### src/rtl/mem_pkg.sv
// mem_pkg: shared definitions for the data-memory path.
//   port_e     - identifies which requester owns the memory in a cycle
//   ADDR_W     - byte-address width used by dmem clients
//   is_aligned - word-alignment check, shared with the LSU
package mem_pkg;

  typedef enum logic {PORT_CORE, PORT_DMA} port_e;

  localparam int ADDR_W = 32;

  function automatic logic is_aligned(input logic [ADDR_W-1:0] addr);
    return (addr & ADDR_W'(3)) == '0;
  endfunction

endpackage

### src/rtl/dmem_arbiter.sv
// dmem_arbiter: shares the single-port data memory between the pipeline MEM
// stage (core port, fixed priority) and a DMA/debug loader (dma port). A
// starvation counter forces a DMA win after STARVE_LIMIT lost contended cycles.
// Every accepted access returns a registered one-cycle response.
//
// Ports:
//   clk, rst_n                        clock, async active-low reset
//   c_req/c_we/c_addr/c_wdata         core request
//   c_gnt                             core accepted this cycle (combinational)
//   c_rvalid/c_rdata/c_err            core response (registered)
//   d_*                               DMA port, same meanings as core
//   mem_w_en/mem_addr/mem_w_d         drive to dmem
//   mem_r_d                           dmem combinational read data
module dmem_arbiter
  import mem_pkg::*;
#(
  parameter int WIDTH        = 32,
  parameter int STARVE_LIMIT = 4
) (
  input  logic              clk,
  input  logic              rst_n,

  input  logic              c_req,
  input  logic              c_we,
  input  logic [ADDR_W-1:0] c_addr,
  input  logic [WIDTH-1:0]  c_wdata,
  output logic              c_gnt,
  output logic              c_rvalid,
  output logic [WIDTH-1:0]  c_rdata,
  output logic              c_err,

  input  logic              d_req,
  input  logic              d_we,
  input  logic [ADDR_W-1:0] d_addr,
  input  logic [WIDTH-1:0]  d_wdata,
  output logic              d_gnt,
  output logic              d_rvalid,
  output logic [WIDTH-1:0]  d_rdata,
  output logic              d_err,

  output logic              mem_w_en,
  output logic [ADDR_W-1:0] mem_addr,
  output logic [WIDTH-1:0]  mem_w_d,
  input  logic [WIDTH-1:0]  mem_r_d
);

  localparam int CNT_W = $clog2(STARVE_LIMIT + 1);
  localparam logic [CNT_W-1:0] CNT_MAX = CNT_W'(STARVE_LIMIT);

  port_e            win;
  logic             c_ok;
  logic             d_ok;
  logic [CNT_W-1:0] starve_cnt_q, starve_cnt_d;

  logic             c_rvalid_q, d_rvalid_q;
  logic             c_err_q, d_err_q;
  logic [WIDTH-1:0] c_rdata_q, d_rdata_q;

  assign c_ok = is_aligned(c_addr);
  assign d_ok = is_aligned(d_addr);

  always_comb begin
    win          = PORT_CORE;
    c_gnt        = 1'b0;
    d_gnt        = 1'b0;
    starve_cnt_d = starve_cnt_q;

    // Grants are held off during reset so nothing is accepted into a
    // response register that is being cleared.
    if (rst_n) begin
      if (c_req && d_req) begin
        win = (starve_cnt_q == CNT_MAX) ? PORT_DMA : PORT_CORE;
      end else if (d_req) begin
        win = PORT_DMA;
      end
      c_gnt = c_req && (win == PORT_CORE);
      d_gnt = d_req && (win == PORT_DMA);
    end

    if (d_gnt || !d_req) begin
      starve_cnt_d = '0;
    end else if (c_gnt && (starve_cnt_q != CNT_MAX)) begin
      starve_cnt_d = starve_cnt_q + CNT_W'(1);
    end

    // Idle cycles park the memory address on the core port.
    mem_addr = (win == PORT_DMA) ? d_addr  : c_addr;
    mem_w_d  = (win == PORT_DMA) ? d_wdata : c_wdata;

    // Misaligned writes are suppressed and reported through x_err instead.
    mem_w_en = (c_gnt && c_we && c_ok) || (d_gnt && d_we && d_ok);
  end

  always_ff @(posedge clk or negedge rst_n) begin
    if (!rst_n) begin
      starve_cnt_q <= '0;
      c_rvalid_q   <= 1'b0;
      d_rvalid_q   <= 1'b0;
      c_err_q      <= 1'b0;
      d_err_q      <= 1'b0;
      c_rdata_q    <= '0;
      d_rdata_q    <= '0;
    end else begin
      starve_cnt_q <= starve_cnt_d;
      c_rvalid_q   <= c_gnt;
      d_rvalid_q   <= d_gnt;
      c_err_q      <= c_gnt && !c_ok;
      d_err_q      <= d_gnt && !d_ok;
      // rdata only moves on aligned reads; writes and faults keep the old word.
      if (c_gnt && !c_we && c_ok) c_rdata_q <= mem_r_d;
      if (d_gnt && !d_we && d_ok) d_rdata_q <= mem_r_d;
    end
  end

  assign c_rvalid = c_rvalid_q;
  assign d_rvalid = d_rvalid_q;
  assign c_err    = c_err_q;
  assign d_err    = d_err_q;
  assign c_rdata  = c_rdata_q;
  assign d_rdata  = d_rdata_q;

endmodule

### config.mk
export PLATFORM = asap7
export DESIGN_NAME = dmem_arbiter
export DESIGN_NICKNAME = d
export VERILOG_FILES = /design/src/rtl/mem_pkg.sv /design/src/rtl/dmem_arbiter.sv
export SDC_FILE = /design/constraint.sdc
export NUM_CORES = 1
export LEC_CHECK = 0
export BUFFER_PORTS_ARGS = -buffer_cell BUFx4_ASAP7_75t_R
export CORE_ASPECT_RATIO = 0.7
export CORE_MARGIN = 1
export CORE_UTILIZATION = 30
export CORNER = TC
export DETAILED_ROUTE_END_ITERATION = 12
export GPL_TIMING_DRIVEN = 0
export PLACE_DENSITY = 0.61
export SYNTH_ARGS = -nofsm -noshare
export SYNTH_HDL_FRONTEND = slang
export SYNTH_SLANG_ARGS = --single-unit
export TNS_END_PERCENT = 50
### constraint.sdc
# times in ps, capacitances in fF
create_clock -name clk -period 270 [get_ports clk]
set_input_delay 40.5 -clock clk [delete_from_list [all_inputs] [get_ports clk]]
set_output_delay 40.5 -clock clk [all_outputs]
set_load 5 [all_outputs]
==> flow_summary.ini, run 1 <==
[worst_setup_path]
cpPeakStageDelay_ps = 57
required_ps = 230
cp_max_fo = 10
crit_chain = BUFx3 -> NAND2x2 -> OAI21x1 -> BUFx6f -> BUFx6f -> AND3x1 -> AO21x1 -> BUFx4
crit_type = reg2out
startpoint_type = register
cp.arrival_ps = 305
endpoint_kind = primary output
cp_slowest_cell = DFFASRHQNx1
cpMostUsedCell = BUFx6f

[grt]
grt_pass1_vias = 6108
m4_usage_pct = 5.70
grt_pass1_wl_mm = 3.27
overflow = 0
grtUsageTotal_pct = 10.0
use_m2_pct = 20.2
grt_start_max_net_pins = 72
busiest_layer = M2
grt_util_m3_pct = 17.6

[clocking]
cts_tree = done
cts-root-buf = BUFx4
clk_pin_slew_ps = 22
insertion_delay_ps = 62
htree_levels = 3
clockBufferDepth = 2
cts.sinks = 71
cts_made_buffers = 9

[timing]
fin_tns_setup_ps = -4518
setup_viol = 67
slew_viol_final = 0
clock_skew_ps = 3.04
holdWs_ps = 4.61
slew_headroom_pct = 61.0
grt_setup_unrepaired = yes
fmax_ghz = 2.89
min_period_ps = 345
setup_ws_ps = -75.5
finalCritPeriodShare_pct = 128
finalHoldViolCount = 0
worstMarginPinSlew_ps = 125

[drt]
drt_pass1_iterations = 3
vias = 6227
drt_iter0_drc = 74
viasPerCell = 6.53
routed_wl_mm = 2.21
drt_drc_violations_left = 0
ant_nets = 0
wl_per_cell_um = 2.31

[die]
initial_core_util_pct = 30.7
placementRows = 43
die_w_um = 18.9
fp.dieH_um = 13.8
pin_count = 301
dieArea_um2 = 261
coreArea_um2 = 196

[synth]
synth_commonest_cells = INVx1 (73), DFFASRHQNx1 (71), OA21x2 (67)
synth-main-ff-cell = DFFASRHQNx1
syn-cell-area_um2 = 60.0
synth_area_leaders = DFFASRHQNx1 (45%), OA21x2 (11%), AND3x1 (9.5%)
synth_seq_area_share_pct = 44.9
yosysTopAreaCell = DFFASRHQNx1
ys_warn_count = 1
ys_seq_elements = 71
synth.avg_cell_area_um2 = 0.127
synth_top_cell_area_share_pct = 44.9
syn_inst = 471
synth_cell_types = 23
synth_most_common_cell = INVx1
ys_async_sr_fraction_pct = 100

[pwr]
power_switching_w = 0.000460
p_clk_share_pct = 15.5
p_sw_share_pct = 38.0
vdd.ir_drop.worst_mv = 2.87
intPower_w = 0.000750
p_leak_nw = 90.6
seq_power_share_pct = 31.8
power_density_nw_per_um2 = 11800
combPwrFrac_pct = 52.8

[cells_and_area]
drive_gt1_share_pct = 51.6
fillers = 1063
fin_area_um2 = 102
seq_area_um2 = 26.9
insertedDiodeCount = 0
final_core_util_pct = 52.3
multiInputGateArea_um2 = 26.7
area_growth_pct = 70.4
nNetsFinal = 1029

[hold_path]
min_path_type = in2reg

[status]
violations = negative setup slack
status = complete, but fails checks

[placed_design]
pre_cts_ws_ps = -107
placed_area_um2 = 96.2
routabilityCongestion = 0.633
hpwl_mm = 1.81
port_buffers = 300

[flow_run]
maxCapViolCount = 0
## routing by layer
metal,wire length (µm),vias up
M4,285,270
M5,259,0
M7,0,-
M6,0,0
M3,911,545
M2,749,3120
M1,-,2292
## state kept, by name, summed over array words and instances, names as in the netlist
name,count
d_err,1
c_rdata,32
c_rvalid,1
d_rdata,32
c_err,1
d_rvalid,1
starve_cnt_q,3
## layout make-up
class	count	area share, %
clock inverters	5	0.414
plain buffers	41	4.76
clock buffers	10	0.970
flip-flops and latches	71	26.3
well taps	86	2.45
tie cells	71	3.04
multi-input cells	284	26.1
repair buffers	311	32.8
inverters	74	3.19
## timing repair
item / 4_1_cts / 5_1_grt
pin swaps: 6 / 26
setup endpoints to repair: 67 / 97
cloned: 3 / 0
setup buffers: 6 / 0
hold buffers: 1 / 1
hold endpoints to repair: 71 / 2
## worst max-delay path: cells and delay by family, from the launching register on
family,cells,cell delay (ps)
AOI/OAI and AO/OA,2,39
and+or+nand+nor,2,37
buffers and inverters,4,105
DFF,1,57
## logic make-up (layout without fill, tap and decap cells)
| kind of cell | count (synthesis) | after routing | share of synthesized area (%) |
|---|---|---|---|
| xor gates and xnor gates | 2 | 2 | 0.535 |
| AOI/OAI and AO/OA | 137 | 137 | 22.1 |
| DFF | 71 | 71 | 44.9 |
| buffers and inverters | 115 | 441 | 10.9 |
| and+or+nand+nor | 145 | 145 | 21.5 |
| other | 1 | 71 | 0.0729 |
## worst paths after layout
check | start | slack, ps | cells past startpoint | to
max | starve_cnt_q[0]$_DFFE_PN0P_ | -75 | 8 | mem_addr[0]
max reg2reg | starve_cnt_q[0]$_DFFE_PN0P_ | 8 | 8 | c_rdata[3]$_DFFE_PN0P_
max in group asynchronous | rst_n | 202 | 3 | d_rdata[18]$_DFFE_PN0P_
min reg2reg | c_rdata[14]$_DFFE_PN0P_ | 71 | 2 | c_rdata[14]$_DFFE_PN0P_
min | d_req | 5 | 2 | starve_cnt_q[0]$_DFFE_PN0P_
min in group asynchronous | rst_n | 17 | 3 | c_rdata[28]$_DFFE_PN0P_
## stage by stage
| step | cells | total power, W |
|---|---|---|
| 2_1_floorplan | 541 | 0.000739 |
| 3_3_place_gp | 927 | 0.00101 |
| 3_5_place_dp | 927 | 0.00101 |
| 4_1_cts | 952 | 0.00121 |
| 5_1_grt | 953 | 0.00125 |
| 6_report | 953 | 0.00121 |
## power groups by stage
stage | clock [W] | sequential, W | combinational (W)
5_1_grt | 0.000199 | 0.000388 | 0.000659
4_1_cts | 0.000189 | 0.000385 | 0.000635
6_report | 0.000187 | 0.000385 | 0.000638
3_5_place_dp | 0 | 0.000393 | 0.000615
3_3_place_gp | 0 | 0.000393 | 0.000613
2_1_floorplan | 0 | 0.000391 | 0.000349
## cells in the final DEF (no fill, tap or decap), types with 2 or more instances in the layout
cell | synthesis | layout
BUFx12f | 0 | 5
OA21x2 | 67 | 67
AND3x1 | 65 | 65
BUFx3 | 20 | 17
NAND2x1 | 4 | 2
TIEHIx1 | 1 | 71
BUFx4 | 0 | 272
AO32x1 | 2 | 2
INVx1 | 73 | 73
BUFx4f | 0 | 4
NOR2x2 | 1 | 2
NAND2x2 | 0 | 2
INVx3 | 1 | 4
XNOR2x2 | 2 | 2
NOR2x1 | 3 | 2
AND2x2 | 3 | 3
BUFx2 | 21 | 14
OAI21x1 | 2 | 2
OR3x1 | 65 | 65
AO21x1 | 64 | 64
BUFx6f | 0 | 49
DFFASRHQNx1 | 71 | 71
Power figures use the tool's default switching activity.
==> run 2, diff against run 1 <==
--- a/config.mk
+++ b/config.mk
@@ -5,6 +5,7 @@
 export SDC_FILE = /design/constraint.sdc
 export NUM_CORES = 1
 export LEC_CHECK = 0
+export ABC_AREA = 1
 export BUFFER_PORTS_ARGS = -buffer_cell BUFx4_ASAP7_75t_R
 export CORE_ASPECT_RATIO = 0.7
 export CORE_MARGIN = 1
@@ -12,7 +13,8 @@
 export CORNER = TC
 export DETAILED_ROUTE_END_ITERATION = 12
 export GPL_TIMING_DRIVEN = 0
-export PLACE_DENSITY = 0.61
+export PLACE_DENSITY = 0.59
+export RECOVER_POWER = 25
 export SYNTH_ARGS = -nofsm -noshare
 export SYNTH_HDL_FRONTEND = slang
 export SYNTH_SLANG_ARGS = --single-unit
==> flow_summary.ini, run 2 <==
[hold_path]
min_from = c_addr[1]
min_path_type = in2reg
hold_end = c_err$_DFF_PN0_
min_path_cells = 2

[cells_and_area]
area_growth_pct = 68.4
insertedDiodeCount = 0
final_core_util_pct = 51.1
drive_gt1_share_pct = 42.0
layoutNonFillerInstCount = 1092
final_cell_mix = BUFx4 (254), INVx1 (171), OAI21x1 (161), DFFASRHQNx1 (71), TIEHIx1 (71)
fillers = 1294
layout_commonest_cell = BUFx4
nNetsFinal = 1159

[timing]
grt_setup_unrepaired = yes
finalCritPeriodShare_pct = 131
setup_ws_ps = -84.9
clock_skew_ps = 4.56
setup_viol = 67
finalHoldViolCount = 0
slew_viol_final = 0
min_period_ps = 355
holdWs_ps = 5.12
fmax_ghz = 2.82
worstMarginPinSlew_ps = 207
slew_headroom_pct = 35.4

[worst_setup_path]
crit_chain = NAND2x1 -> OAI21x1 -> NAND3x2 -> BUFx6f -> BUFx6f -> NAND2x1 -> OAI21x1 -> BUFx4
cp.arrival_ps = 314
cp_slowest_cell = DFFASRHQNx1
r2r_cells = 8
cp_top_family = buffers and inverters
rrSetupSlack_ps = 4
cp_max_fo = 10
cpPeakStageDelay_ps = 70
required_ps = 230
startpoint_type = register
cp_num_buf_inv = 3
r2r-start = starve_cnt_q[1]$_DFFE_PN0P_
crit_type = reg2out
rr_endpoint = c_rdata[4]$_DFFE_PN0P_
endpoint_kind = primary output

[clocking]
htree_levels = 3
cts_tree = done
clk_pin_slew_ps = 26
cts_made_buffers = 9
cts-root-buf = BUFx4
cts.sinks = 71
clockBufferDepth = 2
insertion_delay_ps = 66

[drt]
drt_iter0_drc = 82
drt_pass1_iterations = 3
ant_nets = 0
vias = 6390
routed_wl_mm = 2.21
wl_per_cell_um = 2.02
drt_drc_violations_left = 0
viasPerCell = 5.85

[grt]
grt_start_max_net_pins = 42
grt_pass1_wl_mm = 3.33
grtUsageTotal_pct = 9.07
grt_pass1_vias = 6276
overflow = 0

[die]
pin_count = 301
die_w_um = 20.3
coreArea_um2 = 232
initial_core_util_pct = 30.3
dieArea_um2 = 300
placementRows = 47
fp.dieH_um = 14.8

[synth]
synth.avg_cell_area_um2 = 0.125
synth_cell_types = 23
synth_commonest_cells = INVx1 (171), OAI21x1 (161), DFFASRHQNx1 (71)
synth_most_common_cell = INVx1
synth-main-ff-cell = DFFASRHQNx1
yosysTopAreaCell = DFFASRHQNx1
synth_top_cell_area_share_pct = 38.3
syn_inst = 562
ys_seq_elements = 71
ys_async_sr_fraction_pct = 100
synth_seq_area_share_pct = 38.3
ys_warn_count = 1
synth_area_leaders = DFFASRHQNx1 (38%), OAI21x1 (27%), INVx1 (11%)
syn-cell-area_um2 = 70.3

[flow_run]
maxCapViolCount = 0

[status]
status = complete, but fails checks
violations = negative setup slack

[pwr]
power_density_nw_per_um2 = 10300
p_leak_nw = 103
vdd.ir_drop.worst_mv = 2.72
power_w = 0.00122

[placed_design]
place_inst = 1025
port_buffers = 299
routabilityCongestion = 0.580
hpwl_mm = 1.79
[run 2: changes by cell type in the layout (fill, tap and decap cells not counted), sizes merged, moves of 32 or more]
cell   change
AND3      -64
AO21      -63
BUF       +32
INV      +100
NAND2     +65
NAND3     +34
OA21      -65
OAI21    +159
OR3       -62
[run 2: what timing repair did]
action                                  4_1_cts  5_1_grt
hold buffers                                 29        7
gates cloned                                  6        0
endpoints found under the hold margin        57        6
setup buffers                                 8        1
endpoints found under the setup margin       88      125
gates resized for setup                     142       37
pin swaps                                    17       22
[run 2: worst reg2reg max path, stage delays in order, from the launching register on]
cell         delay [ps]
DFFASRHQNx1          70
NAND2x1              22
OAI21x1              19
BUFx3                25
AOI21x1              14
BUFx6f               26
BUFx4f               39
NAND3x1              21
OAI21x1              10
[run 2: layer usage]
metal | vias to the layer above | routed length, µm | global-route usage (%)
M7 | - | 0 | 0
M6 | 0 | 0 | 0
M5 | 0 | 205 | 5.09
M4 | 201 | 244 | 4.70
M3 | 438 | 873 | 14.5
M2 | 3271 | 881 | 20.9
M1 | 2480 | - | -
[run 2: report_power, final]
group	switching (W)	internal, W
Sequential	0.0000382	0.000340
Clock	0.000125	0.0000724
Combinational	0.000352	0.000291
Total	0.000515	0.000704
[run 2: stage by stage]
| step | setup slack [ps] | area [µm²] | setup TNS (ps) |
|---|---|---|---|
| after floorplan | 0.814 | 73.6 | 0 |
| after global placement | -117 | 107 | -11650 |
| after detailed placement | -119 | 107 | -12106 |
| after CTS | -83.4 | 116 | -5251 |
| after global routing | -94.7 | 118 | -6038 |
| final | -84.9 | 118 | -5269 |
[run 2: cell type report]
class,count,area [µm²],share of cell area [%]
Tap cell,94,2.74,2.32
Clock inverter,7,0.583,0.493
Inverter,172,7.54,6.37
Timing Repair Buffer,350,37.9,32.0
Clock buffer,9,0.919,0.776
Sequential cell,71,26.9,22.7
Buffer,35,5.53,4.67
Tie cell,71,3.11,2.62
Multi-Input combinational cell,283,33.1,28.0
[run 2: worst max path at each step]
stage	slack, ps	end	cells after the start	from
finish	-85	mem_addr[28]	8	starve_cnt_q[1]$_DFFE_PN0P_
detailed placement	-119	mem_addr[23]	7	rst_n
global route	-95	mem_addr[28]	8	starve_cnt_q[1]$_DFFE_PN0P_
floorplan	0.8	mem_w_d[10]	7	starve_cnt_q[1]$_DFFE_PN0P_
global placement	-117	mem_addr[23]	7	rst_n
CTS	-83	mem_addr[28]	8	starve_cnt_q[0]$_DFFE_PN0P_
[run 2: logic make-up after synthesis]
kind of cell | Yosys count | share of synthesized area, %
compound gates | 168 | 27.9
xor+xnor | 2 | 0.457
buf+inv | 207 | 15.3
flops | 71 | 38.3
other cells | 1 | 0.0623
simple gates | 113 | 18.0
==> run 3, diff against run 2 <==
--- a/config.mk
+++ b/config.mk
@@ -7,7 +7,6 @@
 export LEC_CHECK = 0
 export ABC_AREA = 1
 export BUFFER_PORTS_ARGS = -buffer_cell BUFx4_ASAP7_75t_R
-export CORE_ASPECT_RATIO = 0.7
 export CORE_MARGIN = 1
 export CORE_UTILIZATION = 30
 export CORNER = TC
@@ -18,4 +17,3 @@
 export SYNTH_ARGS = -nofsm -noshare
 export SYNTH_HDL_FRONTEND = slang
 export SYNTH_SLANG_ARGS = --single-unit
-export TNS_END_PERCENT = 50
==> flow_summary.ini, run 3 (same netlist as run 2, synthesis figures left out) <==
[cells_and_area]
layout_commonest_cell = BUFx4
final_core_util_pct = 55.3
area_growth_pct = 81.1
drive_gt1_share_pct = 46.5
nNetsFinal = 1179
insertedDiodeCount = 0
final_cell_mix = BUFx4 (241), INVx1 (171), OAI21x1 (161), BUFx6f (84)

[drt]
ant_nets = 0
drt-m2-wl_um = 780
vias = 6392
dr_wl_m3_mm = 1.04
viasPerCell = 5.66
wl_per_cell_um = 2.08
drt_iter0_drc = 79
route.m4.wl_um = 353
drt_drc_violations_left = 0
routed_wl_mm = 2.35
drt_pass1_iterations = 3

[placed_design]
hpwl_mm = 1.78
port_buffers = 299
routabilityCongestion = 0.601

[worst_setup_path]
cpMostUsedCell = BUFx6f
required_ps = 230
endpoint_kind = primary output
crit_type = reg2out
cp_max_fo = 5
cp.arrival_ps = 312
startpoint_type = register
crit_chain = NAND2x1 -> OAI21x1 -> BUFx6f -> NAND3x2 -> BUFx6f -> BUFx12f -> NAND2x1 -> OAI21x1 -> BUFx6f
cpPeakStageDelay_ps = 67
cp_slowest_cell = DFFASRHQNx1

[timing]
fin_tns_setup_ps = -7268
slew_viol_final = 0
finalHoldViolCount = 0
fmax_ghz = 2.83
setup_viol = 129
worstMarginPinSlew_ps = 222
clock_skew_ps = 4.21
setup_ws_ps = -83.0
finalCritPeriodShare_pct = 131
slew_headroom_pct = 30.5
grt_setup_unrepaired = yes
min_period_ps = 353

[die]
coreArea_um2 = 230
dieArea_um2 = 299
placementRows = 56
die_w_um = 17.3
initial_core_util_pct = 30.5
pin_count = 301
fp.dieH_um = 17.3

[hold_path]
min_path_type = in2reg

[status]
status = complete, but fails checks
violations = negative setup slack

[clocking]
clockBufferDepth = 2
cts.sinks = 71
cts_tree = done
cts_made_buffers = 9
insertion_delay_ps = 64
htree_levels = 3
cts-root-buf = BUFx4
clk_pin_slew_ps = 24

[grt]
grt_start_max_net_pins = 44
grtUsageTotal_pct = 9.61
grt_pass1_wl_mm = 3.56
grt_pass1_vias = 6461
overflow = 0

[pwr]
p_leak_nw = 119
vdd.ir_drop.worst_mv = 4.33
power_density_nw_per_um2 = 9990

[flow_run]
maxCapViolCount = 0
[run 3: cell types whose count changed in the layout (fill, tap and decap cells not counted), moves of 2 or more]
cell	delta
BUFx4	-13
BUFx12f	+17
NAND2x1	-34
BUFx2	-3
INVx3	-3
INVx4	+2
NAND2x2	+34
BUFx6f	+20
[run 3: final timing paths]
path,startpoint,to,slack (ps),cells past startpoint
setup / recovery,starve_cnt_q[1]$_DFFE_PN0P_,mem_w_d[20],-83,9
hold / removal,d_addr[0],d_err$_DFF_PN0_,8,2
setup reg to reg,starve_cnt_q[0]$_DFFE_PN0P_,c_rdata[20]$_DFFE_PN0P_,-44,11
hold reg to reg,c_rdata[29]$_DFFE_PN0P_,c_rdata[29]$_DFFE_PN0P_,55,1
max in group asynchronous,rst_n,starve_cnt_q[2]$_DFFE_PN0P_,188,2
min in group asynchronous,rst_n,c_rdata[15]$_DFFE_PN0P_,17,2
[run 3: routing by layer]
| layer | global-route usage, % | up-vias | part of all wire (%) |
|---|---|---|---|
| M2 | 18.5 | 3258 | 33 |
| M3 | 17.5 | 464 | 44 |
| M5 | 4.70 | 0 | 7.5 |
| M7 | 0 | - | 0 |
| M1 | - | 2521 | - |
| M6 | 0 | 0 | 0 |
| M4 | 6.99 | 149 | 15 |
[run 3: worst max-delay path: cells and delay by family (launching register included)]
family	cells	cell delay (ps)
compound gates	2	30
simple gates	3	51
buf+inv	4	97
flops	1	67
[run 3: stage by stage]
step,hold WS [ps],setup slack (ps),instances,power (W),cell area [µm²]
2_1_floorplan,19.3,0.814,632,0.000727,73.6
3_3_place_gp,56.2,-120,1043,0.000986,107
3_5_place_dp,56.6,-119,1043,0.000988,107
4_1_cts,0.0336,-92.7,1123,0.00128,125
5_1_grt,3.67,-97.5,1130,0.00132,127
6_report,7.73,-83.0,1130,0.00127,127
[run 3: final cells by class]
cell class	instances	area [µm²]
inverter	172	7.57
timing repair buffer	373	43.3
fill	1232	103
clock inverter	5	0.671
multi-input combinational	284	35.4
buffer	31	5.72
tap	112	3.27
clock buffer	11	1.30
sequential	71	26.9
tie	71	3.11
[run 3: power by group]
part / internal [W] / switching, W
Sequential: 0.000340 / 0.0000370
Clock: 0.0000977 / 0.000123
Combinational: 0.000311 / 0.000363
Total: 0.000749 / 0.000523
[run 3: repair_timing]
action / 4_1_cts / 5_1_grt
pin swaps: 21 / 45
hold buffers: 31 / 3
gates cloned: 15 / 4
endpoints found under the setup margin: 97 / 130
hold endpoints to repair: 57 / 3
resized for setup: 270 / 42
setup buffers: 18 / 8
